--- src/rtl/serial_adder_pkg.sv ---
// serial_adder_pkg -- shared types and helpers for the bit-serial adder.
//   state_e : FSM state encoding (IDLE, RUN, DONE), 2 bits.
//   CNT_W   : width of the bit-step counter for a given operand width.
package serial_adder_pkg;

  typedef enum logic [1:0] {
    IDLE = 2'd0,
    RUN  = 2'd1,
    DONE = 2'd2
  } state_e;

  // Counter must be able to hold values 0..WIDTH.
  function automatic int CNT_W(input int width);
    return $clog2(width + 1);
  endfunction

endpackage : serial_adder_pkg

--- src/rtl/serial_adder_full_adder.sv ---
// full_adder -- one-bit full adder built from two half adders and an OR.
// Ports:
//   a, b, cin : input bits
//   sum, cout : sum bit and carry-out
// half_adder is the building block used twice inside full_adder.
module half_adder (
  input  logic a,
  input  logic b,
  output logic s,
  output logic c
);
  assign s = a ^ b;
  assign c = a & b;
endmodule : half_adder

module full_adder
  import serial_adder_pkg::*;
(
  input  logic a,
  input  logic b,
  input  logic cin,
  output logic sum,
  output logic cout
);
  logic s0_s;
  logic c0_s;
  logic c1_s;

  half_adder u_ha0 (.a(a),    .b(b),   .s(s0_s), .c(c0_s));
  half_adder u_ha1 (.a(s0_s), .b(cin), .s(sum),  .c(c1_s));

  assign cout = c0_s | c1_s;
endmodule : full_adder

--- src/rtl/serial_adder.sv ---
// serial_adder -- bit-serial adder: {carry,sum} = a + b + cin, one bit per
// clock, LSB first, using a single full_adder cell.
// Optional subtract mode: define SERIAL_ADDER_SUB_EN to add the 'sub' port
// (sub=1 computes a - b; carry=1 means no borrow).
// Ports:
//   clk   : rising-edge clock
//   reset : synchronous active-high reset
//   start : request, honoured only in IDLE or DONE
//   a, b  : WIDTH-bit operands, captured on an accepted start
//   cin   : carry-in, captured on an accepted start
//   sub   : subtract select (SERIAL_ADDER_SUB_EN only)
//   busy  : high while the bit steps are running
//   done  : one-cycle pulse when sum/carry become valid
//   sum   : WIDTH-bit result, held until next accepted start or reset
//   carry : final carry-out, held with sum
module serial_adder
  import serial_adder_pkg::*;
#(
  parameter int WIDTH = 8
) (
  input  logic             clk,
  input  logic             reset,
  input  logic             start,
  input  logic [WIDTH-1:0] a,
  input  logic [WIDTH-1:0] b,
  input  logic             cin,
`ifdef SERIAL_ADDER_SUB_EN
  input  logic             sub,
`endif
  output logic             busy,
  output logic             done,
  output logic [WIDTH-1:0] sum,
  output logic             carry
);

  localparam int CW = CNT_W(WIDTH);

  state_e           state_q;
  logic [WIDTH-1:0] a_sh_q;
  logic [WIDTH-1:0] b_sh_q;
  logic [WIDTH-1:0] sum_q;
  logic             cflop_q;   // running carry between bit steps
  logic             carry_q;   // carry-out as presented on the port
  logic [CW-1:0]    cnt_q;
  logic             busy_q;
  logic             done_q;

  logic             fa_sum_s;
  logic             fa_cout_s;
  logic [WIDTH-1:0] sum_d;
  logic [WIDTH-1:0] b_load_d;
  logic             cin_load_d;

  full_adder u_fa (
    .a    (a_sh_q[0]),
    .b    (b_sh_q[0]),
    .cin  (cflop_q),
    .sum  (fa_sum_s),
    .cout (fa_cout_s)
  );

  // Next sum register: shift right, new bit enters at the MSB.
  always_comb begin
    sum_d            = sum_q >> 1;
    sum_d[WIDTH-1]   = fa_sum_s;
  end

  // Operand-B and carry values captured on an accepted start.
  always_comb begin
`ifdef SERIAL_ADDER_SUB_EN
    // Subtraction as a + ~b + 1; cin is ignored in that mode.
    if (sub) begin
      b_load_d   = ~b;
      cin_load_d = 1'b1;
    end else begin
      b_load_d   = b;
      cin_load_d = cin;
    end
`else
    b_load_d   = b;
    cin_load_d = cin;
`endif
  end

  // FSM, datapath registers and registered outputs.
  always_ff @(posedge clk) begin
    if (reset) begin
      state_q <= IDLE;
      a_sh_q  <= '0;
      b_sh_q  <= '0;
      sum_q   <= '0;
      cflop_q <= 1'b0;
      carry_q <= 1'b0;
      cnt_q   <= '0;
      busy_q  <= 1'b0;
      done_q  <= 1'b0;
    end else begin
      done_q <= 1'b0;
      case (state_q)
        IDLE, DONE: begin
          if (start) begin
            a_sh_q  <= a;
            b_sh_q  <= b_load_d;
            cflop_q <= cin_load_d;
            sum_q   <= '0;
            carry_q <= 1'b0;
            cnt_q   <= '0;
            busy_q  <= 1'b1;
            state_q <= RUN;
          end else begin
            busy_q  <= 1'b0;
            state_q <= IDLE;
          end
        end
        RUN: begin
          // start is deliberately ignored here.
          a_sh_q  <= a_sh_q >> 1;
          b_sh_q  <= b_sh_q >> 1;
          sum_q   <= sum_d;
          cflop_q <= fa_cout_s;
          cnt_q   <= cnt_q + CW'(1);
          if (cnt_q == CW'(WIDTH - 1)) begin
            carry_q <= fa_cout_s;
            busy_q  <= 1'b0;
            done_q  <= 1'b1;
            state_q <= DONE;
          end else begin
            busy_q  <= 1'b1;
            state_q <= RUN;
          end
        end
        default: begin
          busy_q  <= 1'b0;
          state_q <= IDLE;
        end
      endcase
    end
  end

  assign busy  = busy_q;
  assign done  = done_q;
  assign sum   = sum_q;
  assign carry = carry_q;

endmodule : serial_adder
--- config.mk ---
export PLATFORM = asap7
export DESIGN_NAME = serial_adder
export DESIGN_NICKNAME = d
export VERILOG_FILES = /design/src/rtl/serial_adder_pkg.sv /design/src/rtl/serial_adder_full_adder.sv /design/src/rtl/serial_adder.sv
export SDC_FILE = /design/constraint.sdc
export NUM_CORES = 1
export LEC_CHECK = 0
export BUFFER_PORTS_ARGS = -buffer_cell BUFx2_ASAP7_75t_R
export CORE_MARGIN = 1.2
export CORE_UTILIZATION = 60
export CORNER = BC
export DETAILED_ROUTE_END_ITERATION = 12
export PLACE_DENSITY = 0.86
export SETUP_SLACK_MARGIN = 10.0
export SKIP_CTS_REPAIR_TIMING = 1
export SLEW_MARGIN = 20
export SYNTH_ARGS = -nofsm -noshare
export SYNTH_HDL_FRONTEND = slang
export SYNTH_HIERARCHICAL = 1
export SYNTH_MINIMUM_KEEP_SIZE = 0
export SYNTH_SLANG_ARGS = --single-unit
export TNS_END_PERCENT = 100
--- constraint.sdc ---
# times in ps, capacitances in fF
create_clock -name clk -period 281 [get_ports clk]
set_input_delay 28.1 -clock clk [delete_from_list [all_inputs] [get_ports clk]]
set_output_delay 28.1 -clock clk [all_outputs]
set_load 2 [all_outputs]
==> summary.txt, run 1 <==
STA
  – Final WS setup: 77.16 ps
  – Final setup viols: 0
  – Slew Viols, Final: 0
  – Actual slew at the worst max-slew pin: 118.5 ps
  – Setup Skew: 3.099 ps
  – Max-slew headroom: 62.96%
  – Hold_ws: 7.866 ps
  – FMAX: 4906 MHz
  – Period Utilization, post-route: 72.54%
  – Setup TNS: 0 ps
  – Period minus WS final: around 200 ps
  – RSZ-0062 raised after global routing: no
  – Final Hold Fails: 0

Synth
  – Area contributors post-synth: DFFHQNx1 (42%), OA21x2 (9.0%), NOR2x1 (7.7%), AO32x1 (7.2%), INVx1 (6.3%)
  – Syn Area/Cell: around 0.13 sq um
  – Biggest area consumer among synthesized cells: DFFHQNx1
  – Compound-cell area share of the yosys netlist: 25.59%
  – #FFs+latches synth: 33
  – Primary FF master, synth: DFFHQNx1
  – Post-Syn Nets: 197
  – Share of the synthesized area in the top cell type: 42.23%
  – XOR/XNOR Fraction of Synth Area: 1.536%
  – Synth cell types: 26
  – Mapped cell area: roughly 23 sq um
  – Post-synth top cells: DFFHQNx1 (33), INVx1 (33), NOR2x1 (20), OA21x2 (20), AO32x1 (14)
  – Asr flop ratio synth: 0%
  – Simple-Gate Fraction of Synth Area: 18.87%
  – Sequential cell area fraction in the yosys report: 42.23%
  – Synth warn: 35
  – Synthesized instance count: 177
  – Post-synthesis adder-cell area fraction: 0%
  – Main combinational cell family by area after synthesis: compound AO/OA/AOI/OAI gates

Die
  – Initial Util: about 63%
  – Rows: 22
  – Chip Width: 8.562 microns
  – Core Region: 36.25 sq um
  – DIE HEIGHT: 8.562 microns
  – DIE AREA: ~73 sq um
  – Ports: 31

Critical path
  – Buf/Inv on CP: 1
  – Max incr delay on CP: 57 ps
  – Crit-path slowest cell: DFFHQNx1
  – Crit end category: flop
  – R2R Setup Slk: between 70 and 80 ps
  – CP required: 307 ps
  – Worst R2R Path Depth: 4
  – Critical path arrival: 230 ps
  – CP startpoint kind: flop
  – Reg2reg end: cflop_q
  – CP cell instances: INVx2 > NAND2x1 > OA211x2 > AOI211x1
  – Critical path type: reg -> reg
  – Worst path top cell family by delay: compound AO/OA/AOI/OAI gates
  – CP Max Fanout: 18
  – Crit Reg-Reg Startpoint: state_q[0]

Layout
  – Nets@finish: around 220
  – Syn-to-layout area delta: 14.46%
  – Final core occ: 71.96%
  – Final Cell Area: 26.08 sq um
  – Share of post-route cells with drive strength above 1: 38.05%
  – ANT cells: 0

Worst hold path
  – Hold Crit Class: in -> reg
  – Hold depth: 2
  – Hold endpoint: cnt_q[3]
  – Hold Startpoint: reset

Placement
  – Port Buffers: 30
  – Area post-placement: 25.25 sq um
  – Gpl congestion: 0.4856
  – Hpwl dp: around 260 microns
  – Post-place setup slack: about 82 ps

Pwr
  – Pwr Density: 14610 nW/um^2
  – Leakage: 14.84 nW
  – Max IR drop VDD: 3752 uV

Clock network
  – H-tree depth: 2
  – CTS tree: built
  – Clock transition at path regs: 23 ps
  – Skew-Pair Late Insertion Delay: 39 ps
  – Clk root buf: BUFx2
  – Bufs on Longest Clock Path: 2
  – Clock sink total: 33
  – CTS buffer count: 5

Global route
  – First-pass GRT wire length: ~650 microns
  – Largest net degree at the start of global routing: 25
  – Overall Global Routing Usage: 6.608%
  – Vias in the first global route: 1469
  – Remaining Overflow, GRT: 0

Detailed routing
  – Antenna Nets Post-Route: 0
  – Wire length per cell: 1.478 microns
  – Vias per cell: just over 6
  – DRT iter0 DRCs: 47
  – Final WL: 368 microns
  – Via count: 1548
  – DRC violations left: 0
  – Number of iterations in the first detailed-routing pass: 4

Run
  – Max_cap viols: 0

Status
  – Result of the run: completed
[cell type report]
cell class              count  area [sq um]
fillers                   189         10.16
flip-flops and latches     33         9.623
repair buffers             32         2.362
inverters                  34         1.502
clock buffers               8        0.8311
well taps                  44         1.283
multi-input cells          98         10.48
[stage by stage]
| stage | power [mW] | cells |
|---|---|---|
| floorplan | 0.2559 | 177 |
| global placement | 0.2603 | 241 |
| detailed placement | 0.2613 | 241 |
| CTS | 0.3817 | 249 |
| global route | 0.3897 | 249 |
| finish | 0.3812 | 249 |
[worst max-delay path by stage]
| stage | to | start | cells after the start |
|---|---|---|---|
| floorplan | sum[1] | state_q[0] | 6 |
| global placement | cflop_q | state_q[0] | 4 |
| detailed placement | cflop_q | state_q[0] | 4 |
| CTS | cflop_q | state_q[0] | 4 |
| global route | cflop_q | state_q[0] | 4 |
| finish | cflop_q | state_q[0] | 4 |
[report_power, final]
part | internal, mW | switching, mW
clock | 0.0649 | 0.0620
combinational | 0.0289 | 0.0318
sequential | 0.187 | 0.00693
total | 0.280 | 0.101
[per-layer routing]
layer	wire length [microns]	vias to the layer above	track usage (%)	share of wire, %
M3	168	100	12.04	46
M6	0	0	0	0
M2	145	790	14.28	39
M4	33	23	2.832	9.0
M7	0	-	0	0
M5	21	0	3.290	5.7
M1	-	635	-	-
[flip-flops by register name (all words and copies together) (netlist names)]
| name | count |
|---|---|
| a_sh_q | 8 |
| state_q | 2 |
| carry | 1 |
| cnt_q | 4 |
| b_sh_q | 8 |
| sum | 8 |
| cflop_q | 1 |
| done | 1 |
[cells in the final DEF, fill, tap and decap left out]
cell	instances
AND2x2	11
AND2x4	1
AND3x1	1
AO21x1	1
AO221x1	1
AO32x1	14
AOI211x1	1
AOI21x1	3
BUFx12	1
BUFx2	35
BUFx3	2
BUFx4f	2
DFFHQNx1	33
INVx1	33
INVx2	1
NAND2x1	5
NOR2x1	20
NOR3x1	1
OA211x2	2
OA21x2	20
OAI22x1	8
OR2x6	1
OR3x1	3
OR3x2	1
OR4x1	1
OR4x2	1
XOR2x1	2
[logic make-up (layout without fill, tap and decap cells)]
group           count (synthesis)  count (layout)
compound gates                 50              50
xor+xnor                        2               2
buf+inv                        46              74
flops                          33              33
simple gates                   46              46
Note: power is estimated with default switching activity, not from simulation.
==> run 2: changes to the inputs <==
--- a/config.mk
+++ b/config.mk
@@ -7,10 +7,10 @@
 export LEC_CHECK = 0
 export BUFFER_PORTS_ARGS = -buffer_cell BUFx2_ASAP7_75t_R
 export CORE_MARGIN = 1.2
-export CORE_UTILIZATION = 60
+export CORE_UTILIZATION = 56
 export CORNER = BC
 export DETAILED_ROUTE_END_ITERATION = 12
-export PLACE_DENSITY = 0.86
+export PLACE_DENSITY = 0.81
 export SETUP_SLACK_MARGIN = 10.0
 export SKIP_CTS_REPAIR_TIMING = 1
 export SLEW_MARGIN = 20
==> constraint.sdc (replaced) <==
# times in ps, capacitances in fF
create_clock -name clk -period 200 [get_ports clk]
set_input_delay 20 -clock clk [delete_from_list [all_inputs] [get_ports clk]]
set_output_delay 20 -clock clk [all_outputs]
set_load 2 [all_outputs]
==> summary.txt, run 2 (same netlist as run 1, synthesis figures left out) <==
Status
  – Result of the run: completed

Placement
  – Port Buffers: 30
  – Placed cells: 248
  – Hpwl dp: between 200 and 300 microns
  – Gpl congestion: just under 0.5

Pwr
  – Clock power share: 34.9%
  – NetSw: 0.1415 mW
  – Seq pwr share: 49.1%
  – Leakage: 15.38 nW
  – Pwr Density: 20780 nW/um^2
  – Max IR drop VDD: around 7700 uV
  – Logic pwr share: 16.0%
  – Switching share of power: 25.55%
  – Total Power: around 0.55 mW
  – Internal power: 0.4124 mW

STA
  – Slew Viols, Final: 0
  – Period Utilization, post-route: 88.65%
  – RSZ-0062 raised after global routing: no
  – Actual slew at the worst max-slew pin: 51.24 ps
  – Hold_ws: 0.7039 ps
  – Final Hold Fails: 0
  – Max-slew headroom: 83.99%
  – Setup TNS: 0 ps
  – Period minus WS final: approximately 180 ps
  – FMAX: 5640 MHz
  – Setup Skew: 3.106 ps
  – Final setup viols: 0

Global route
  – Largest net degree at the start of global routing: 25
  – Remaining Overflow, GRT: 0
  – First-pass GRT wire length: 633 microns
  – Overall Global Routing Usage: 6.358%
  – Vias in the first global route: 1455

Detailed routing
  – Antenna Nets Post-Route: 0
  – Final WL: 387 microns
  – DRC violations left: 0
  – M4 routed WL: 37 microns
  – M3 wire len: 176 microns
  – DRT iter0 DRCs: a little under 60
  – M2 Routed Length: around 150 microns
  – Wire length per cell: 1.512 microns
  – Vias per cell: 6.211
  – Number of iterations in the first detailed-routing pass: 3
  – Via count: between 1500 and 2000

Clock network
  – H-tree depth: 2
  – Bufs on Longest Clock Path: 2
  – Clock transition at path regs: 22 ps
  – CTS buffer count: 5
  – Clk root buf: BUFx2
  – CTS tree: built
  – Skew-Pair Late Insertion Delay: 38 ps
  – Clock sink total: 33

Layout
  – Commonest cells after routing, fill and taps aside: BUFx2 (36), INVx1 (33), DFFHQNx1 (33)
  – Final core occ: 67.93%
  – Nets@finish: 229
  – ANT cells: 0
  – Most common cell after layout, fill and taps aside: BUFx2
  – Fin cells: about 260
  – Fill count: 230
  – Share of post-route cells with drive strength above 1: 39.52%
  – Syn-to-layout area delta: 16.95%

Critical path
  – Critical path arrival: 157 ps
  – CP startpoint kind: flop
  – Critical path type: reg -> out
  – Crit end category: output pin
  – CP required: 180 ps
  – CP Max Fanout: 15

Worst hold path
  – Hold Crit Class: in -> reg

Run
  – Max_cap viols: 0

Die
  – Initial Util: 58.08%
  – DIE AREA: ~77 sq um
  – DIE HEIGHT: 8.779 microns
  – Chip Width: approximately 8.8 microns
  – Rows: 23
  – Ports: 31
  – Core Region: 39.23 sq um
-- run 2: cell count changes in the layout (fill, tap and decap cells not counted) --
cell	previous run	this run
BUFx3	2	7
BUFx12	1	2
BUFx2	35	36
BUFx4f	2	0
-- run 2: metal layers --
layer / global-route usage, % / vias up / share of wire [%]
M5: 3.224 / 0 / 5.7
M6: 0 / 0 / 0
M2: 13.93 / 826 / 39
M7: 0 / - / 0
M3: 11.26 / 95 / 45
M4: 2.985 / 23 / 9.6
M1: - / 646 / -
-- run 2: power groups by stage --
stage	clock, mW	sequential [mW]	combinational [mW]
after floorplan	0	0.281	0.0786
after global placement	0	0.282	0.0877
after detailed placement	0	0.282	0.0887
after CTS	0.195	0.272	0.0890
after global routing	0.203	0.273	0.0928
final	0.193	0.272	0.0887
-- run 2: layout make-up --
class	count	area [sq um]	share of cell area, %
multi-input combinational	98	10.48	39.33
tap	46	1.341	5.033
inverter	34	1.502	5.635
sequential	33	9.623	36.11
clock buffer	8	0.9040	3.392
timing repair buffer	37	2.799	10.50
-- run 2: final timing paths --
check,slack [ps],depth (start not counted),startpoint,end
setup / recovery,23,3,state_q[0],busy
hold / removal,0.7,2,reset,cnt_q[3]
setup reg to reg,31,4,cnt_q[1],carry
hold reg to reg,49,2,cnt_q[3],cnt_q[3]
-- run 2: worst max-delay path: stages (launching register included) --
cell      delay, ps
DFFHQNx1         58
INVx2            17
BUFx3            23
BUFx2            19
-- run 2: through the flow --
stage / setup WS, ps / cell area, sq um
detailed placement: 30.89 / 25.75
global route: 17.15 / 26.65
finish: 22.70 / 26.65
global placement: 34.83 / 25.75
CTS: 23.41 / 26.65
floorplan: 32.05 / 22.79
==> run 3: changes to the inputs <==
--- a/config.mk
+++ b/config.mk
@@ -7,10 +7,9 @@
 export LEC_CHECK = 0
 export BUFFER_PORTS_ARGS = -buffer_cell BUFx2_ASAP7_75t_R
 export CORE_MARGIN = 1.2
-export CORE_UTILIZATION = 56
+export CORE_UTILIZATION = 28
 export CORNER = BC
 export DETAILED_ROUTE_END_ITERATION = 12
-export PLACE_DENSITY = 0.81
 export SETUP_SLACK_MARGIN = 10.0
 export SKIP_CTS_REPAIR_TIMING = 1
 export SLEW_MARGIN = 20
==> summary.txt, run 3 (same netlist as run 1, synthesis figures left out) <==
Detailed routing
  – DRC violations left: 0
  – Via count: 1524
  – Vias per cell: 5.562
  – Number of iterations in the first detailed-routing pass: 4
  – M2 Routed Length: 181 microns
  – M3 wire len: 170 microns
  – DRT iter0 DRCs: 46
  – Antenna Nets Post-Route: 0
  – Final WL: 405 microns
  – M4 routed WL: 43 microns
  – Wire length per cell: 1.478 microns

Pwr
  – Switching share of power: between 20% and 30%
  – Max IR drop VDD: 4303 uV
  – Total Power: 0.5399 mW
  – NetSw: 0.1434 mW
  – Internal power: 0.3964 mW
  – Logic pwr share: 16.4%
  – Pwr Density: 19920 nW/um^2
  – Leakage: 15.28 nW
  – Seq pwr share: between 50% and 60%
  – Clock power share: around 33%

STA
  – FMAX: 5653 MHz
  – Setup Skew: 2.940 ps
  – Actual slew at the worst max-slew pin: between 40 and 50 ps
  – Setup TNS: 0 ps
  – Period minus WS final: 176.9 ps
  – Final setup viols: 0
  – Final Hold Fails: 0
  – RSZ-0062 raised after global routing: no
  – Slew Viols, Final: 0
  – Period Utilization, post-route: between 80 and 90%
  – Max-slew headroom: 84.93%
  – Final WS setup: between 20 and 25 ps

Layout
  – Most common cell after layout, fill and taps aside: BUFx2
  – FF/Latch Area: between 9 and 10 sq um
  – Nets@finish: 229
  – ANT cells: 0
  – Multi-input gate area: 10.48 sq um
  – Commonest cells after routing, fill and taps aside: BUFx2 (35), INVx1 (33), DFFHQNx1 (33)
  – Share of post-route cells with drive strength above 1: 39.52%
  – Fill count: 394
  – Syn-to-layout area delta: 18.94%
  – Final Cell Area: 27.10 sq um
  – Fin cells: 274

Critical path
  – Crit Reg-Reg Startpoint: state_q[0]
  – Critical path arrival: 157 ps
  – CP startpoint: state_q[0]
  – CP Max Fanout: 15
  – CP startpoint kind: flop
  – Worst R2R Path Depth: 5
  – Crit end category: output pin
  – CP required: 180 ps
  – Critical path type: reg -> out

Clock network
  – Clock transition at path regs: 23 ps
  – Bufs on Longest Clock Path: 2
  – Skew-Pair Late Insertion Delay: 38 ps
  – CTS tree: built
  – H-tree depth: 2
  – Clk root buf: BUFx2
  – Clock sink total: 33
  – CTS buffer count: 5

Placement
  – Area post-placement: about 26 sq um
  – Gpl congestion: 0.5031
  – Hpwl dp: 281 microns
  – Post-place setup slack: 30.25 ps
  – Placed cells: approximately 270
  – Port Buffers: 30

Global route
  – Overall Global Routing Usage: slightly below 4%
  – Vias in the first global route: 1521
  – Largest net degree at the start of global routing: 24
  – Remaining Overflow, GRT: 0
  – First-pass GRT wire length: just under 700 microns

Worst hold path
  – Hold Startpoint: reset
  – Hold depth: 2
  – Hold Crit Class: in -> reg

Die
  – Core Region: 77.45 sq um
  – DIE AREA: between 100 and 150 sq um
  – Ports: 31
  – Initial Util: 29.42%
  – DIE HEIGHT: roughly 11 microns
  – Chip Width: 11.42 microns
  – Rows: 32

Status
  – Result of the run: completed

Run
  – Max_cap viols: 0
run 3: path summary, 6_finish.rpt:
kind / slack [ps] / to
worst max register to register: 32 / sum[4]
worst max-delay path: 23 / busy
worst min register to register: 48 / cnt_q[3]
worst min-delay path: 0.6 / cnt_q[3]
run 3: metal layers:
metal	vias up	part of all wire [%]	GRT usage, %
M5	0	2.5	1.235
M7	-	0	0
M6	0	0	0
M2	792	45	9.235
M4	13	11	2.570
M3	73	42	6.492
M1	646	-	-
run 3: through the flow:
step	utilization [%]	hold slack [ps]
2_1_floorplan	-	34.86
3_3_place_gp	33.92	42.96
3_5_place_dp	33.92	43.01
4_1_cts	35.00	-0.1675
5_1_grt	35.00	0.4502
6_report	35.00	0.5725
run 3: final cells by class:
cell class | instances | area share [%]
clock buffer | 8 | 3.066
inverter | 34 | 5.541
multi-input combinational | 98 | 38.68
sequential | 33 | 35.50
tap | 64 | 6.885
timing repair buffer | 37 | 10.33
run 3: worst max-delay path, stage by stage (launching register included):
cell      delay (ps)
DFFHQNx1          58
INVx2             16
BUFx3             23
BUFx2             20
run 3: power by group through the flow:
stage,clock [mW],sequential (mW),combinational [mW]
floorplan,0,0.281,0.0786
global placement,0,0.282,0.0889
detailed placement,0,0.282,0.0889
CTS,0.182,0.272,0.0892
global route,0.189,0.273,0.0933
finish,0.179,0.272,0.0884
